**config.mk**
```make
export PLATFORM = ihp-sg13g2
export DESIGN_NAME = fetch_stage
export DESIGN_NICKNAME = d
export VERILOG_FILES = /design/src/rtl/fetch_pkg.sv /design/src/rtl/if_id_reg.sv /design/src/rtl/fetch_stage.sv
export SDC_FILE = /design/constraint.sdc
export NUM_CORES = 1
export LEC_CHECK = 0
export BUFFER_PORTS_ARGS = -buffer_cell sg13g2_buf_2
export CELL_PAD_IN_SITES_DETAIL_PLACEMENT = 1
export CELL_PAD_IN_SITES_GLOBAL_PLACEMENT = 1
export CORE_MARGIN = 20
export CORE_UTILIZATION = 39
export DETAILED_ROUTE_END_ITERATION = 16
export HOLD_SLACK_MARGIN = 0.03
export MAX_ROUTING_LAYER = Metal4
export PLACE_DENSITY = 0.78
export SETUP_SLACK_MARGIN = 0.3
export SLEW_MARGIN = 10
export SYNTH_ARGS = -nofsm -noshare
export SYNTH_HDL_FRONTEND = slang
export SYNTH_SLANG_ARGS = --single-unit
```
**constraint.sdc**
```tcl
create_clock -name clk -period 1.4 [get_ports clk]
set_clock_uncertainty 0.05 [all_clocks]
set_input_delay 0.28 -clock clk [delete_from_list [all_inputs] [get_ports clk]]
set_output_delay 0.28 -clock clk [all_outputs]
set_load 0.02 [all_outputs]
```
**src/rtl/fetch_pkg.sv**
```systemverilog
// Shared types and constants for the instruction-fetch stage.
// No logic: state encoding, well-known instruction words and the default reset PC.
package fetch_pkg;

   typedef enum logic [1:0] {
      RUN    = 2'd0,
      HALTED = 2'd1,
      FAULT  = 2'd2
   } fetch_state_t;

   localparam logic [31:0] NOP_INSTR    = 32'h0000_0013;
   localparam logic [31:0] ECALL_INSTR  = 32'h0000_0073;
   localparam logic [31:0] EBREAK_INSTR = 32'h0010_0073;
   localparam logic [31:0] RESET_PC_DEF = 32'h0000_0000;

   function automatic logic is_halt_instr(input logic [31:0] instr);
      return (instr == ECALL_INSTR) || (instr == EBREAK_INSTR);
   endfunction

endpackage

```
**src/rtl/if_id_reg.sv**
```systemverilog
// IF/ID pipeline register: flush beats load beats consume; one cycle from load to valid.
// Backpressure: contents hold while valid and not consumed; the parent only loads when the slot is free.
module if_id_reg
   import fetch_pkg::*;
#(
   parameter int XLEN = 32
) (
   input  logic            clk,
   input  logic            rst_n,
   input  logic            load,
   input  logic            flush,
   input  logic            consume,
   input  logic [31:0]     ld_instr,
   input  logic [XLEN-1:0] ld_pc,
   output logic            valid,
   output logic [31:0]     instr,
   output logic [XLEN-1:0] pc
);

   always_ff @(posedge clk) begin
      if (!rst_n) begin
         valid <= 1'b0;
         instr <= NOP_INSTR;
         pc    <= '0;
      end else if (flush) begin
         // Wrong-path contents are dropped; only the valid bit matters afterwards.
         valid <= 1'b0;
      end else if (load) begin
         valid <= 1'b1;
         instr <= ld_instr;
         pc    <= ld_pc;
      end else if (consume) begin
         valid <= 1'b0;
      end
   end

endmodule

```
**src/rtl/fetch_stage.sv**
```systemverilog
// Fetch stage: owns the PC, reads the 64-word imem combinationally, one cycle to if_valid.
// Backpressure: stalls (PC and IF/ID hold) while if_valid && !id_ready; stops on ECALL/EBREAK or misaligned redirect.
module fetch_stage
   import fetch_pkg::*;
#(
   parameter int              XLEN     = 32,
   parameter int              IMEM_AW  = 6,
   parameter logic [XLEN-1:0] RESET_PC = RESET_PC_DEF
) (
   input  logic               clk,
   input  logic               rst_n,
   output logic [IMEM_AW-1:0] imem_addr,
   input  logic [31:0]        imem_data,
   input  logic               redirect_valid,
   input  logic [XLEN-1:0]    redirect_pc,
   input  logic               id_ready,
   output logic               if_valid,
   output logic [31:0]        if_instr,
   output logic [XLEN-1:0]    if_pc,
   output logic               halted,
   output logic               fault,
   output logic [XLEN-1:0]    fault_pc,
   output logic [31:0]        fetch_count
);

   fetch_state_t    state;
   logic [XLEN-1:0] pc;
   logic            accept;
   logic            slot_free;
   logic            redir_take;
   logic            capture;

   assign imem_addr  = pc[IMEM_AW+1:2];
   assign accept     = if_valid && id_ready;
   assign slot_free  = !if_valid || id_ready;
   assign redir_take = redirect_valid && (state != FAULT);
   assign capture    = (state == RUN) && !redirect_valid && slot_free;

   always_ff @(posedge clk) begin
      if (!rst_n) begin
         state    <= RUN;
         pc       <= RESET_PC;
         halted   <= 1'b0;
         fault    <= 1'b0;
         fault_pc <= '0;
      end else if (redir_take) begin
         if (redirect_pc[1:0] == 2'b00) begin
            // A taken redirect also cancels a halt fetched on the wrong path.
            state  <= RUN;
            pc     <= redirect_pc;
            halted <= 1'b0;
         end else begin
            state    <= FAULT;
            halted   <= 1'b0;
            fault    <= 1'b1;
            fault_pc <= redirect_pc;
         end
      end else if (capture) begin
         if (is_halt_instr(imem_data)) begin
            state  <= HALTED;
            halted <= 1'b1;
         end else begin
            pc <= pc + XLEN'(4);
         end
      end
   end

   always_ff @(posedge clk) begin
      if (!rst_n) begin
         fetch_count <= '0;
      end else if (accept) begin
         fetch_count <= fetch_count + 32'd1;
      end
   end

   if_id_reg #(
      .XLEN (XLEN)
   ) u_if_id_reg (
      .clk      (clk),
      .rst_n    (rst_n),
      .load     (capture),
      .flush    (redir_take),
      .consume  (accept),
      .ld_instr (imem_data),
      .ld_pc    (pc),
      .valid    (if_valid),
      .instr    (if_instr),
      .pc       (if_pc)
   );

endmodule

```
Yosys cells after proc, flatten, opt, wreduce, memory -nomap -nowiden --
Index checks and enable logic that the tools add are counted.
Word-level totals: flip-flop bits (word level) 165, word-level logic and storage cells 48, output and inout port bits 137
Operators by class: $add $sub $neg 2, reduce and logical (&&, ||, !) cells 19, bitwise gates (word level) 3, eq/ne operators 5, multiplexer cells 10
Operators by type and width (number):
- $mux 32 | 4
- $add 32x1->32 const B | 1
- $add 32x3->32 const B | 1
- $eq 32x21->1 const B | 1
- $eq 32x7->1 const B | 1
- $mux 2 | 4
- $reduce_and 2->1 | 4
- $reduce_bool 2->1 | 3
- $logic_and 1x1->1 | 4
- $logic_not 2->1 | 2
- $ne 2x2->1 const B | 2
- $not 1->1 | 3
- $reduce_and 3->1 | 1
- $logic_not 1->1 | 2
- $logic_or 1x1->1 | 2
- $mux 1 | 2
- $ne 2x1->1 const B | 1
- $reduce_or 2->1 | 1

Logic depth before layout (Yosys ltp) --
Gate-level depths: netlist (run 1).
depth in word-level cells 5, gate-level depth with buffers 9, mapped depth without buffers 6

Cells and area by module --
From an unflattened synthesis (run 1), not the netlist that was laid out.
Second synthesis, totals: cells, all modules 881, area, all modules 15866.4 sq um
By module, submodules not included:
- fetch_stage | instances 1, area an instance 9764.6 sq um, cells each 596, seq. area each 4898.9 sq um
- if_id_reg | instances 1, area an instance 6101.8 sq um, cells each 285, seq. area each 3184.3 sq um

Worst setup path after synthesis (run 1) --
Ideal clock, no wire load.
kind input port to flip-flop, from in imem_data[22], to reg pc[10], path slack -52 ps, data required time 1224 ps, path buffers 3, stages on the path 9, arrival time 1276 ps, path through nor4_1 -> nand4_1 -> or4_1 -> a22oi_1 -> buf_2 -> buf_4 -> buf_2 -> o21ai_1 -> a21oi_1
On the way: cells in the longest elaborated chain, start to end 4, elaborated cells on any way between the ends 5, those cells by class eq/ne: 3; reduce/logical: 2
RTL lines:
- start: declaration | line fetch_stage.sv:13 | input logic [31:0] imem_data,
- $eq 32x7->1 / $eq 32x21->1 (equally long branches) | line fetch_pkg.sv:17 | return (instr == ECALL_INSTR) || (instr == EBREAK_INSTR);
- $logic_or 1x1->1 * | line fetch_pkg.sv:17
- $ne 2x2->1 (no source line) *
- $reduce_and 3->1 (no source line) *
- end signal: assignment | line fetch_stage.sv:50 | pc <= redirect_pc;
- end signal: assignment | line fetch_stage.sv:63 | pc <= pc + XLEN'(4);
- end: declaration | line fetch_stage.sv:27 | logic [XLEN-1:0] pc;
Mark *: on every way between the ends. The rest lies on a longest branch, timed or not. A chain may end at the register's enable or synchronous reset.

Worst setup path in the final report (run 1) --
from reg fetch_count[16], to reg fetch_count[29]
On the way: cells in the longest elaborated chain, start to end 1
RTL lines:
- start: declaration | line fetch_stage.sv:23 | output logic [31:0] fetch_count
- start signal: assignment | line fetch_stage.sv:72 | fetch_count <= fetch_count + 32'd1;
- $add 32x1->32 | line fetch_stage.sv:72
No other way between the ends.

==> results of run 1 <==
## cell usage after synthesis, drive strengths merged
cell    count
nand2     172
dfrbpq    165
a21oi     107
nor2       88
buf        73
and2       41
o21ai      32
mux2       28
nand3      24
or2        20
inv        18
xnor2      17
nor3       16
a22oi      15
xor2       15
nor4       14
a21o       13
nand4      11
and4        6
and3        5
or4         3
a221oi      2
nand2b      2
nor2b       2
or3         1
tiehi       1
## what timing repair did
item	4_1_cts	5_1_grt
setup buffers	52	34
hold buffers	4	0
pin swaps	104	83
gates resized for setup	265	149
setup endpoints to repair	176	188
hold endpoints to repair	4	0
## where the power goes
| part | total (mW) | switching [mW] | internal, mW |
|---|---|---|---|
| logic | 1.72 | 0.843 | 0.880 |
| clock network | 5.12 | 1.71 | 3.41 |
| registers | 6.73 | 0.0872 | 6.64 |
## worst reg2reg max path, stage by stage (launching register included)
cell,delay [ns]
dfrbpq_2,0.20
nand4_1,0.16
buf_2,0.13
nor4_2,0.13
and4_2,0.34
buf_8,0.13
nand2_2,0.07
xnor2_1,0.17
and2_1,0.13
## through the flow
stage,hold WS [ns],instance area (µm²),setup TNS [ns]
after floorplan,0.209,16200,0
final,0.0744,24200,-2.36
after CTS,0.0391,22800,0
after global placement,0.224,19000,-13.87
after detailed placement,0.220,19000,-15.55
after global routing,0.0533,24200,-8.79
## sequential cells by signal, indices dropped and copies added (netlist names)
name and count:
pc 32, u_if_id_reg.instr 32, fault 1, u_if_id_reg.valid 1, state 2, u_if_id_reg.pc 32
fetch_count 32, fault_pc 32, halted 1
## cell type report
class / count / area (µm²)
fillers: 2282 / 12500
flip-flops and latches: 165 / 8140
tie cells: 165 / 1200
clock inverters: 5 / 27.2
clock buffers: 50 / 1510
repair buffers: 467 / 6360
multi-input cells: 634 / 6820
inverters: 18 / 98.0
## metal layers
layer | up-vias | global-route usage | share of wire
Metal5 | - | - | 0
Metal4 | 0 | 0.00168 | 0.033
Metal3 | 229 | 0.151 | 0.38
Metal2 | 4102 | 0.279 | 0.58
Metal1 | 4179 | - | -
## final timing paths
kind	to	slack (ns)	cells after the start	start
setup reg to reg	fetch_count[29]$_SDFFE_PN0P_	-0.23	8	fetch_count[16]$_SDFFE_PN0P_
hold reg to reg	pc[1]$_SDFFE_PN0P_	0.23	1	pc[1]$_SDFFE_PN0P_
hold / removal	fault_pc[1]$_SDFFE_PN0P_	0.07	3	redirect_pc[1]
setup / recovery	fetch_count[29]$_SDFFE_PN0P_	-0.23	8	fetch_count[16]$_SDFFE_PN0P_
## cells by family after synthesis
logic type,Yosys count
AND/OR/NAND/NOR,405
XOR/XNOR,32
buffers and inverters,91
flip-flops,165
other,1
AO/OA/AOI/OAI,169
multiplexers,28
## cell usage in the layout (no fill, tap or decap), drive strengths merged
master and instances:
tiehi 165, a21oi 107, or2 20, a22oi 15
a221oi 2, buf 513, nand2 172, a21o 13
xor2 15, dfrbpq 165, and2 41, dlygate4sd3 4
or4 3, nand2b 2, mux2 28, inv 23
nor4 14, and4 6, nor2 88, nor2b 2
and3 5, nand4 11, nor3 16, xnor2 17
o21ai 32, or3 1, nand3 24
==> metrics.md, run 1 <==
| Metric | Value |
|---|---|
| Outcome | finished with violations |
| Failing checks | max-fanout violations, negative setup slack |
| Max FO, Critical Path | 6 |
| Maximum VDD drop | between 0.01 and 0.015 V |
| Metal2 wire length | 28.8 mm |
| Num CTS Buffers | slightly below 50 |
| Sequential cell area fraction in the yosys report | 0.549 |
| Metal4 wire length | between 1.5 and 2 mm |
| Clock sink total | about 170 |
| CP cell instances | nand4_1, buf_2, nor4_2, and4_2, buf_8, nand2_2, xnor2_1, and2_1 |
| DR iter-0 viols | 439 |
| GR Util All Layers | 0.145 |
| Ports | just over 200 |
| Share of cells above drive strength 1 | 0.402 |
| Reg clk slew, reported paths | around 0.030 ns |
| Drt pass-1 iters | 4 |
| Final HPWL DP | ~30 mm |
| Worst-Margin Slew | approximately 0.25 ns |
| Area grow syn2layout | 64.1% |
| Lkg Pwr | 842 nW |
| Max-Cap Viols | 0 |
| Startpoint Class | register |
| WP data arrival | roughly 1.8 ns |
| Multiplexer share of the synthesized area | 0.0345 |
| First-pass GRT wire length | roughly 65 mm |
| Post-route ant nets | 0 |
| Gr ovfl total | 0 |
| Dpl ws | -0.422 ns |
| Post-synthesis xor/xnor area fraction | 0.0315 |
| Cell family with most CP delay | simple AND/OR/NAND/NOR gates |
| Synth Warn # | 1 |
| CP max-delay cell | and4_2 |
| Routed len/inst | ~33 µm |
| Vias per cell | roughly 5.7 |
| Final total power | ~14 mW |
| Initial antenna violation count | 0 |
| HP Class | primary input to register |
| Crit path largest cell delay | 0.34 ns |
| Crit share post-route | 1.17 |
| Post-layout net count | between 1,500 and 2,000 |
| Max frequency | about 610 MHz |
| Yosys cell types | 31 |
| Die Span X | roughly 230 µm |
| Required time worst endpoint | around 1.6 ns |
| Area contributors post-synth | dfrbpq_1, nand2_1, a21oi_1 |
| Tapcells | 0 |
| Setup CP Type | register to register |
| Root Buffer | buf_8 |
| # setup viols final | between 40 and 50 |
| Initial core utilization | 0.402 |
| Post-Route WL | roughly 50 mm |
| Clock Latency Late Sink | 0.39 ns |
| Minimum clock period | roughly 1.6 ns |
| Fraction of the mapped netlist area in compound gates | 0.110 |
| Post-Synthesis Cells | approximately 900 |
| H-tree levels | 5 |
| Dpl cells | 1,359 |
| Simple-gate area share of the yosys netlist | 0.228 |
| Vias in the first global route | a little under 9,000 |
| Core Box Area | around 37,000 µm² |
| GPL Wtd Cong | 0.689 |
| Fin. max-slew vios | 0 |
| DR WL Metal3 | 19.0 mm |
| Number of synthesized register bits | about 170 |
| Number of port buffers | ~200 |
| # diodes | 0 |
| Share of the synthesized area in the top cell type | 0.549 |
| Pin count of the biggest net entering global routing | 17 |
| RSZ-0062 raised after global routing | yes |
| Die area | 54,900 µm² |
| CTS tree | built |
| Syn avg cell area | between 15 and 20 µm² |
| Cell Area, Synth | around 15,000 µm² |
| Slew margin rel. | 0.900 |
| Pwr Density | about 560 nW/µm² |
| Largest family of logic cells by synthesized area | simple AND/OR/NAND/NOR gates |
| Via count | 8,510 |
| Cell Rows | 50 |
| Die H | between 200 and 250 µm |
| Final Core Density | 0.659 |
| Count of endpoints failing hold in the final timing report | 0 |
| Final Instance Count excl. Fillers | ~1,500 |
| DRC Markers | 0 |
| Synth area leader | dfrbpq_1 |
| Max Buffers Root-to-Sink | 3 |
| Final worst-path setup slack | -0.231 ns |
| Worst Setup End Kind | register |
| Max-fanout violation count | 1 |
| CP Buf/Inv Count | 2 |
No activity file was read; power rests on OpenSTA's default activity.
==> inputs of run 2 (changes only) <==
Settings changed: CORE_MARGIN 20 to 35, CORE_UTILIZATION 39 to 41, PLACE_DENSITY 0.78 to 0.79.
Clock period 1.4 ns to 1.8 ns, I/O delays scaled along.
==> run 2 against run 1 <==
Effect of this change: the flow finishes with violations (max-fanout violations); global-route usage is 3.8 points lower; combinational power down 53%; setup slack gained 0.55 ns; worst hold slack improved by 0.043 ns; count of clock-buffer cells in the layout shrank 1; first-iteration DRC count decreased by 27%; wire length down 18%; largest cell class unchanged; largest power group unchanged.
==> metrics.md, run 2 (synthesis results as in run 1) <==
| Metric | Value |
|---|---|
| Share of cells above drive strength 1 | 0.224 (-0.177) |
| Routed len/inst | 29.4 µm (-11%) |
| Ports | 205 (unchanged) |
| Fillers | 2,380 (+4.3%) |
| Required time worst endpoint | 1.99 ns (+0.38 ns) |
| DR iter-0 viols | 319 (-27%) |
| Clock Latency Late Sink | 0.37 ns (-0.02 ns) |
| Clock sink total | 165 (unchanged) |
| Dpl cells | 1,293 (-4.9%) |
| Launch point of the worst hold path | imem_data[12] |
| Count of endpoints failing hold in the final timing report | 0 (unchanged) |
| Max-Cap Viols | 0 (unchanged) |
| Worst Setup End Kind | register |
| Minimum clock period | 1.48 ns |
| CTS tree | built |
| # setup viols final | 0 (-100%) |
| Gr ovfl total | 0 (unchanged) |
| # diodes | 0 (unchanged) |
| Leading cell type in the layout, fill and taps excluded | buf_2 |
| Maximum VDD drop | 0.0141 V (+24%) |
| Die Span X | 260 µm (+11%) |
| Vias per cell | 5.39 (-4.7%) |
| Root Buffer | buf_8 |
| Core Box Area | 35,000 µm² (-4.4%) |
| Initial core utilization | 0.420 (+0.0186) |
| Worst reg-to-reg setup slack | 0.34 ns (+0.57 ns) |
| Die H | 260 µm (+11%) |
| Metal2 wire length | 20.5 mm (-29%) |
| Dpl ws | -0.0953 ns (+0.327 ns) |
| Vias in the first global route | 8,032 (-8.1%) |
| Worst-Margin Slew | 0.322 ns (+0.0703 ns) |
| Reg clk slew, reported paths | 0.03 ns (about the same) |
| Hold Path Sink | u_if_id_reg.instr[12]$_SDFFE_PN0P_ |
| WP data arrival | 1.67 ns (-0.17 ns) |
| Setup TNS | 0 ns (+2.36 ns) |
| Outcome | finished with violations |
| Area grow syn2layout | 35.9% |
| Number of port buffers | 204 (unchanged) |
| Final HPWL DP | 32.6 mm (+7.3%) |
| Num CTS Buffers | 49 (unchanged) |
| H-tree levels | 5 (unchanged) |
| Die area | 67,300 µm² (+23%) |
| Setup CP Type | primary input to register |
| CTS Hold Bufs | 0 (-4) |
| Crit share post-route | 0.823 |
| GR Util All Layers | 0.107 (-0.0379) |
| Final Cell Area | 20,000 µm² (-17%) |
| Final Instance Count excl. Fillers | 1,383 (-8.0%) |
| Initial antenna violation count | 0 (unchanged) |
| Pin count of the biggest net entering global routing | 17 (unchanged) |
| Cell Rows | 49 (-2.0%) |
| Drt pass-1 iters | 4 (unchanged) |
| DR WL Metal3 | 19.2 mm (+0.83%) |
| R2R depth | 7 (-1) |
| Pwr Density | 495 nW/µm² (-12%) |
| Placed Instance Area | 18,000 µm² (-5.0%) |
| Max FO, Critical Path | 8 (+2) |
| First-pass GRT wire length | 60.0 mm (-8.4%) |
| Max frequency | approximately 680 MHz |
| Metal4 wire length | 1.03 mm (-37%) |
| End of the worst register-to-register path | fetch_count[13]$_SDFFE_PN0P_ |
| Failing checks | max-fanout violations |
| Lkg Pwr | 915 nW (+8.6%) |
| Post-layout net count | 1,448 (-7.7%) |
| Slew margin rel. | 0.872 (-0.0280) |
| Startpoint Class | primary input |
| DRC Markers | 0 (unchanged) |
| Post-route ant nets | 0 (unchanged) |
| Reg2reg start | u_if_id_reg.valid$_SDFFE_PP0P_ |
| RSZ-0062 raised after global routing | yes |
| HP Class | primary input to register |
| Worst hold stages | 3 (unchanged) |
| Max Buffers Root-to-Sink | 3 (unchanged) |
| Via count | 7,460 (-12%) |
| Hold WS | 0.118 ns (+0.0433 ns) |
| Post-Route WL | 40.7 mm (-18%) |
| Fin. max-slew vios | 0 (unchanged) |
| Tapcells | 0 (unchanged) |
| Final worst-path setup slack | 0.319 ns (+0.550 ns) |
| GPL Wtd Cong | 0.716 (+3.9%) |
| Max-fanout violation count | 1 (unchanged) |
| Most frequent cells in the layout | buf_2, nand2_1, tiehi, dfrbpq_1, buf_1 |
[run 2: routing by layer]
| metal | part of all wire | track usage | vias to the layer above |
|---|---|---|---|
| Metal4 | 0.025 | 0.00131 | 0 |
| Metal1 | - | - | 3921 |
| Metal5 | 0 | - | - |
| Metal2 | 0.50 | 0.180 | 3429 |
| Metal3 | 0.47 | 0.133 | 110 |
[run 2: through the flow]
stage | total power [mW] | utilization
after global placement | 6.02 | 0.514
after CTS | 9.92 | 0.560
after global routing | 10.2 | 0.571
after floorplan | 5.70 | -
after detailed placement | 6.05 | 0.514
final | 9.91 | 0.571
[run 2: critical path, stage by stage]
cell and delay, ns:
buf_2 0.07, nor4_2 0.15, nand4_1 0.17, buf_2 0.13, or4_1 0.20, a22oi_1 0.12, buf_2 0.12, buf_8 0.09
buf_4 0.11, o21ai_1 0.07, a21oi_1 0.09
[run 2: layout make-up]
class | instances | area [µm²] | area share
clock inverters | 5 | 27.2 | 0.00136
repair buffers | 347 | 3040 | 0.152
clock buffers | 49 | 1500 | 0.0752
tie cells | 165 | 1200 | 0.0598
multi-input cells | 634 | 6050 | 0.302
inverters | 18 | 98.0 | 0.00490
flip-flops and latches | 165 | 8100 | 0.405
[run 2: worst max-delay path by stage]
stage | slack (ns) | endpoint | startpoint | depth (start not counted)
3_5_place_dp | -0.1 | pc[20]$_SDFFE_PN0P_ | imem_data[14] | 10
4_1_cts | 0.30 | pc[20]$_SDFFE_PN0P_ | imem_data[17] | 10
2_1_floorplan | 0.28 | pc[23]$_SDFFE_PN0P_ | imem_data[14] | 9
5_1_grt | 0.27 | pc[20]$_SDFFE_PN0P_ | imem_data[14] | 11
6_report | 0.32 | pc[20]$_SDFFE_PN0P_ | imem_data[14] | 11
3_3_place_gp | -0.06 | pc[3]$_SDFFE_PN0P_ | imem_data[14] | 10
[run 2: repair_timing]
item | 4_1_cts | 5_1_grt
gates resized for setup | 7 | 33
endpoints found under the setup margin | 28 | 51
setup buffers | 4 | 32
hold endpoints to repair | 0 | 0
pin swaps | 6 | 23
[run 2: report_power, final]
part | total (mW) | internal [mW] | switching (mW)
combinational | 0.809 | 0.319 | 0.490
clock | 3.86 | 2.64 | 1.22
sequential | 5.24 | 5.17 | 0.0738
total | 9.91 | 8.13 | 1.78
==> inputs of run 3 (changes only) <==
Settings changed: CORE_UTILIZATION 41 to 39, PLACE_DENSITY 0.79 to 0.78.
Clock period 1.8 ns to 1.2 ns, I/O delays scaled along.
==> run 3 against run 2 <==
Effect of this change: the run ends with max-fanout violations, negative setup slack unresolved; die area rose by 3.7%; register-to-register slack got worse by 0.71 ns; worst hold slack got worse by 0.050 ns; critical endpoint unchanged; highest routed layer unchanged.
==> metrics.md, run 3 (synthesis results as in run 1) <==
| Metric | Value |
|---|---|
| Count of endpoints failing hold in the final timing report | 0 (unchanged) |
| Clock network power share | 0.364 (-0.026) |
| Die H | 264 µm (+1.8%) |
| CP cell instances | and4_2, nand4_1, buf_4, buf_1, buf_1, nor3_2, a22oi_1, or2_1, a21oi_1 |
| Final HPWL DP | 34.1 mm (+4.5%) |
| Fin. max-slew vios | 0 (unchanged) |
| WP data arrival | 1.76 ns (+0.09 ns) |
| Minimum clock period | 1.57 ns |
| Maximum VDD drop | 0.0177 V (+26%) |
| Post-layout net count | 1,772 (+22%) |
| Initial antenna violation count | 0 (unchanged) |
| H-tree levels | 5 (unchanged) |
| Hold WS | 0.0676 ns (-0.0500 ns) |
| HP Class | primary input to register |
| Final Core Density | 0.789 (+0.217) |
| GR Util All Layers | 0.153 (+0.0459) |
| Most frequent cells in the layout | buf_1, buf_8, tiehi, nand2_2, dfrbpq_2 |
| Tapcells | 0 (unchanged) |
| Max frequency | 637 MHz |
| Via count | 10,800 (+45%) |
| Core Box Area | 36,700 µm² (+4.6%) |
| Fillers | 2,054 (-14%) |
| Number of port buffers | 204 (unchanged) |
| Pwr Density | 590 nW/µm² (+19%) |
| Area grow syn2layout | 96.4% |
| Switching share of total power | 0.216 (+0.0359) |
| R2R depth | 9 (+2) |
| Die area | 69,900 µm² (+3.7%) |
| Required time worst endpoint | 1.39 ns (-0.60 ns) |
| Combinational power share | 0.170 (+0.088) |
| Final worst-path setup slack | -0.370 ns (-0.688 ns) |
| Slew margin rel. | 0.867 (-0.00461) |
| Final Instance Count excl. Fillers | 1,709 (+24%) |
| Multi-input combinational cell area | 7150 µm² (+18%) |
| # setup viols final | 155 (+155) |
| Worst Setup End Kind | register |
| Worst hold stages | 4 (+1) |
| Die Span X | 264 µm (+1.8%) |
| Dpl cells | 1,417 (+9.6%) |
| Post-route ant nets | 0 (unchanged) |
| Lkg Pwr | 612 nW (-33%) |
| Leading cell type in the layout, fill and taps excluded | buf_1 |
| Cell Rows | 50 (+2.0%) |
| Initial core utilization | 0.402 (-0.0186) |
| Max-fanout violation count | 1 (unchanged) |
| Max Buffers Root-to-Sink | 3 (unchanged) |
| Worst-Margin Slew | 0.333 ns (+0.0116 ns) |
| DR iter-0 viols | 1,056 (+230%) |
| CP max-delay cell | and4_2 |
| Outcome | finished with violations |
| Root Buffer | buf_8 |
| Clock sink total | 165 (unchanged) |
| Sequential cell area | 8330 µm² (+2.8%) |
| First-pass GRT wire length | 86.4 mm (+44%) |
| Final Cell Area | 28,900 µm² (+44%) |
| Crit path largest cell delay | 0.22 ns (+0.02 ns) |
| Routed len/inst | 43.6 µm (+48%) |
| Pin count of the biggest net entering global routing | 17 (unchanged) |
| Failing checks | max-fanout violations, negative setup slack |
| # diodes | 0 (unchanged) |
| Drt pass-1 iters | 5 (+1) |
| Num CTS Buffers | 49 (unchanged) |
| Placed Instance Area | 19,700 µm² (+9.3%) |
| GPL Wtd Cong | 0.711 (-0.64%) |
| CP Buf/Inv Count | 3 (-2) |
| Setup CP Type | register to register |
| Share of cells above drive strength 1 | 0.486 (+0.262) |
| Startpoint Class | register |
| Gr ovfl total | 0 (unchanged) |
| Sequential group share of total power | 0.466 (-0.063) |
| Crit path top cell by count | buf_1 |
| Vias per cell | 6.33 (+17%) |
| Cell family with most CP delay | simple AND/OR/NAND/NOR gates |
| Clock Latency Late Sink | 0.38 ns (about the same) |
| Crit. path cell count | 9 (-2) |
| Crit share post-route | 1.31 |
| Vias in the first global route | 9,908 (+23%) |
| Ports | 205 (unchanged) |
| RSZ-0062 raised after global routing | yes |
| Reg clk slew, reported paths | 0.03 ns (about the same) |
| Max-Cap Viols | 0 (unchanged) |
| DRC Markers | 0 (unchanged) |
| Post-Route WL | 74.5 mm (+83%) |
| Internal power | 13.4 mW (+64%) |
| CTS tree | built |
| Max FO, Critical Path | 6 (-2) |
| Switching power | 3.68 mW (+110%) |
| Final total power | 17.0 mW (+72%) |
==> run 3: worst paths after layout <==
check / start / endpoint / slack, ns
worst max-delay path: pc[5]$_SDFFE_PN0P_ / pc[20]$_SDFFE_PN0P_ / -0.37
worst min-delay path: imem_data[13] / u_if_id_reg.instr[13]$_SDFFE_PN0P_ / 0.07
worst max register to register: pc[5]$_SDFFE_PN0P_ / pc[20]$_SDFFE_PN0P_ / -0.37
worst min register to register: pc[0]$_SDFFE_PN0P_ / pc[0]$_SDFFE_PN0P_ / 0.27
==> run 3: metrics by stage <==
step	TNS [ns]	worst slack (ns)
floorplan	-5.07	-0.158
finish	-32.67	-0.370
CTS	-9.37	-0.238
global placement	-26.33	-0.552
global route	-42.89	-0.489
detailed placement	-28.84	-0.515
==> run 3: worst register-to-register path: stages (launching register included) <==
cell	delay, ns
dfrbpq_2	0.20
and4_2	0.22
nand4_1	0.14
buf_4	0.13
buf_1	0.08
buf_1	0.08
nor3_2	0.16
a22oi_1	0.14
or2_1	0.15
a21oi_1	0.09
==> run 3: routing by layer <==
| metal | wire length, µm | global-route usage |
|---|---|---|
| Metal2 | 40100 | 0.305 |
| Metal4 | 6290 | 0.00411 |
| Metal3 | 28100 | 0.150 |
| Metal5 | 0 | - |
==> run 3: power by group through the flow <==
| stage | logic [mW] | clock network (mW) | registers (mW) |
|---|---|---|---|
| finish | 2.90 | 6.21 | 7.95 |
| global route | 3.02 | 6.44 | 7.95 |
| CTS | 2.26 | 5.95 | 7.91 |
| detailed placement | 1.38 | 0 | 7.89 |
| global placement | 1.35 | 0 | 7.88 |
| floorplan | 0.826 | 0 | 7.98 |
==> run 3: what timing repair did <==
| action | CTS | global route |
|---|---|---|
| setup endpoints to repair | 300 | 302 |
| endpoints found under the hold margin | 2 | 2 |
| hold buffers | 2 | 2 |
| setup buffers | 143 | 89 |
| pin swaps | 103 | 102 |
| gates resized for setup | 597 | 159 |
==> run 3: layout make-up <==
class	instances	area share
Timing Repair Buffer	671	0.366
Sequential cell	165	0.288
Clock buffer	51	0.0525
Inverter	18	0.00339
Multi-Input combinational cell	634	0.247
Tie cell	165	0.0414
Clock inverter	5	0.000941
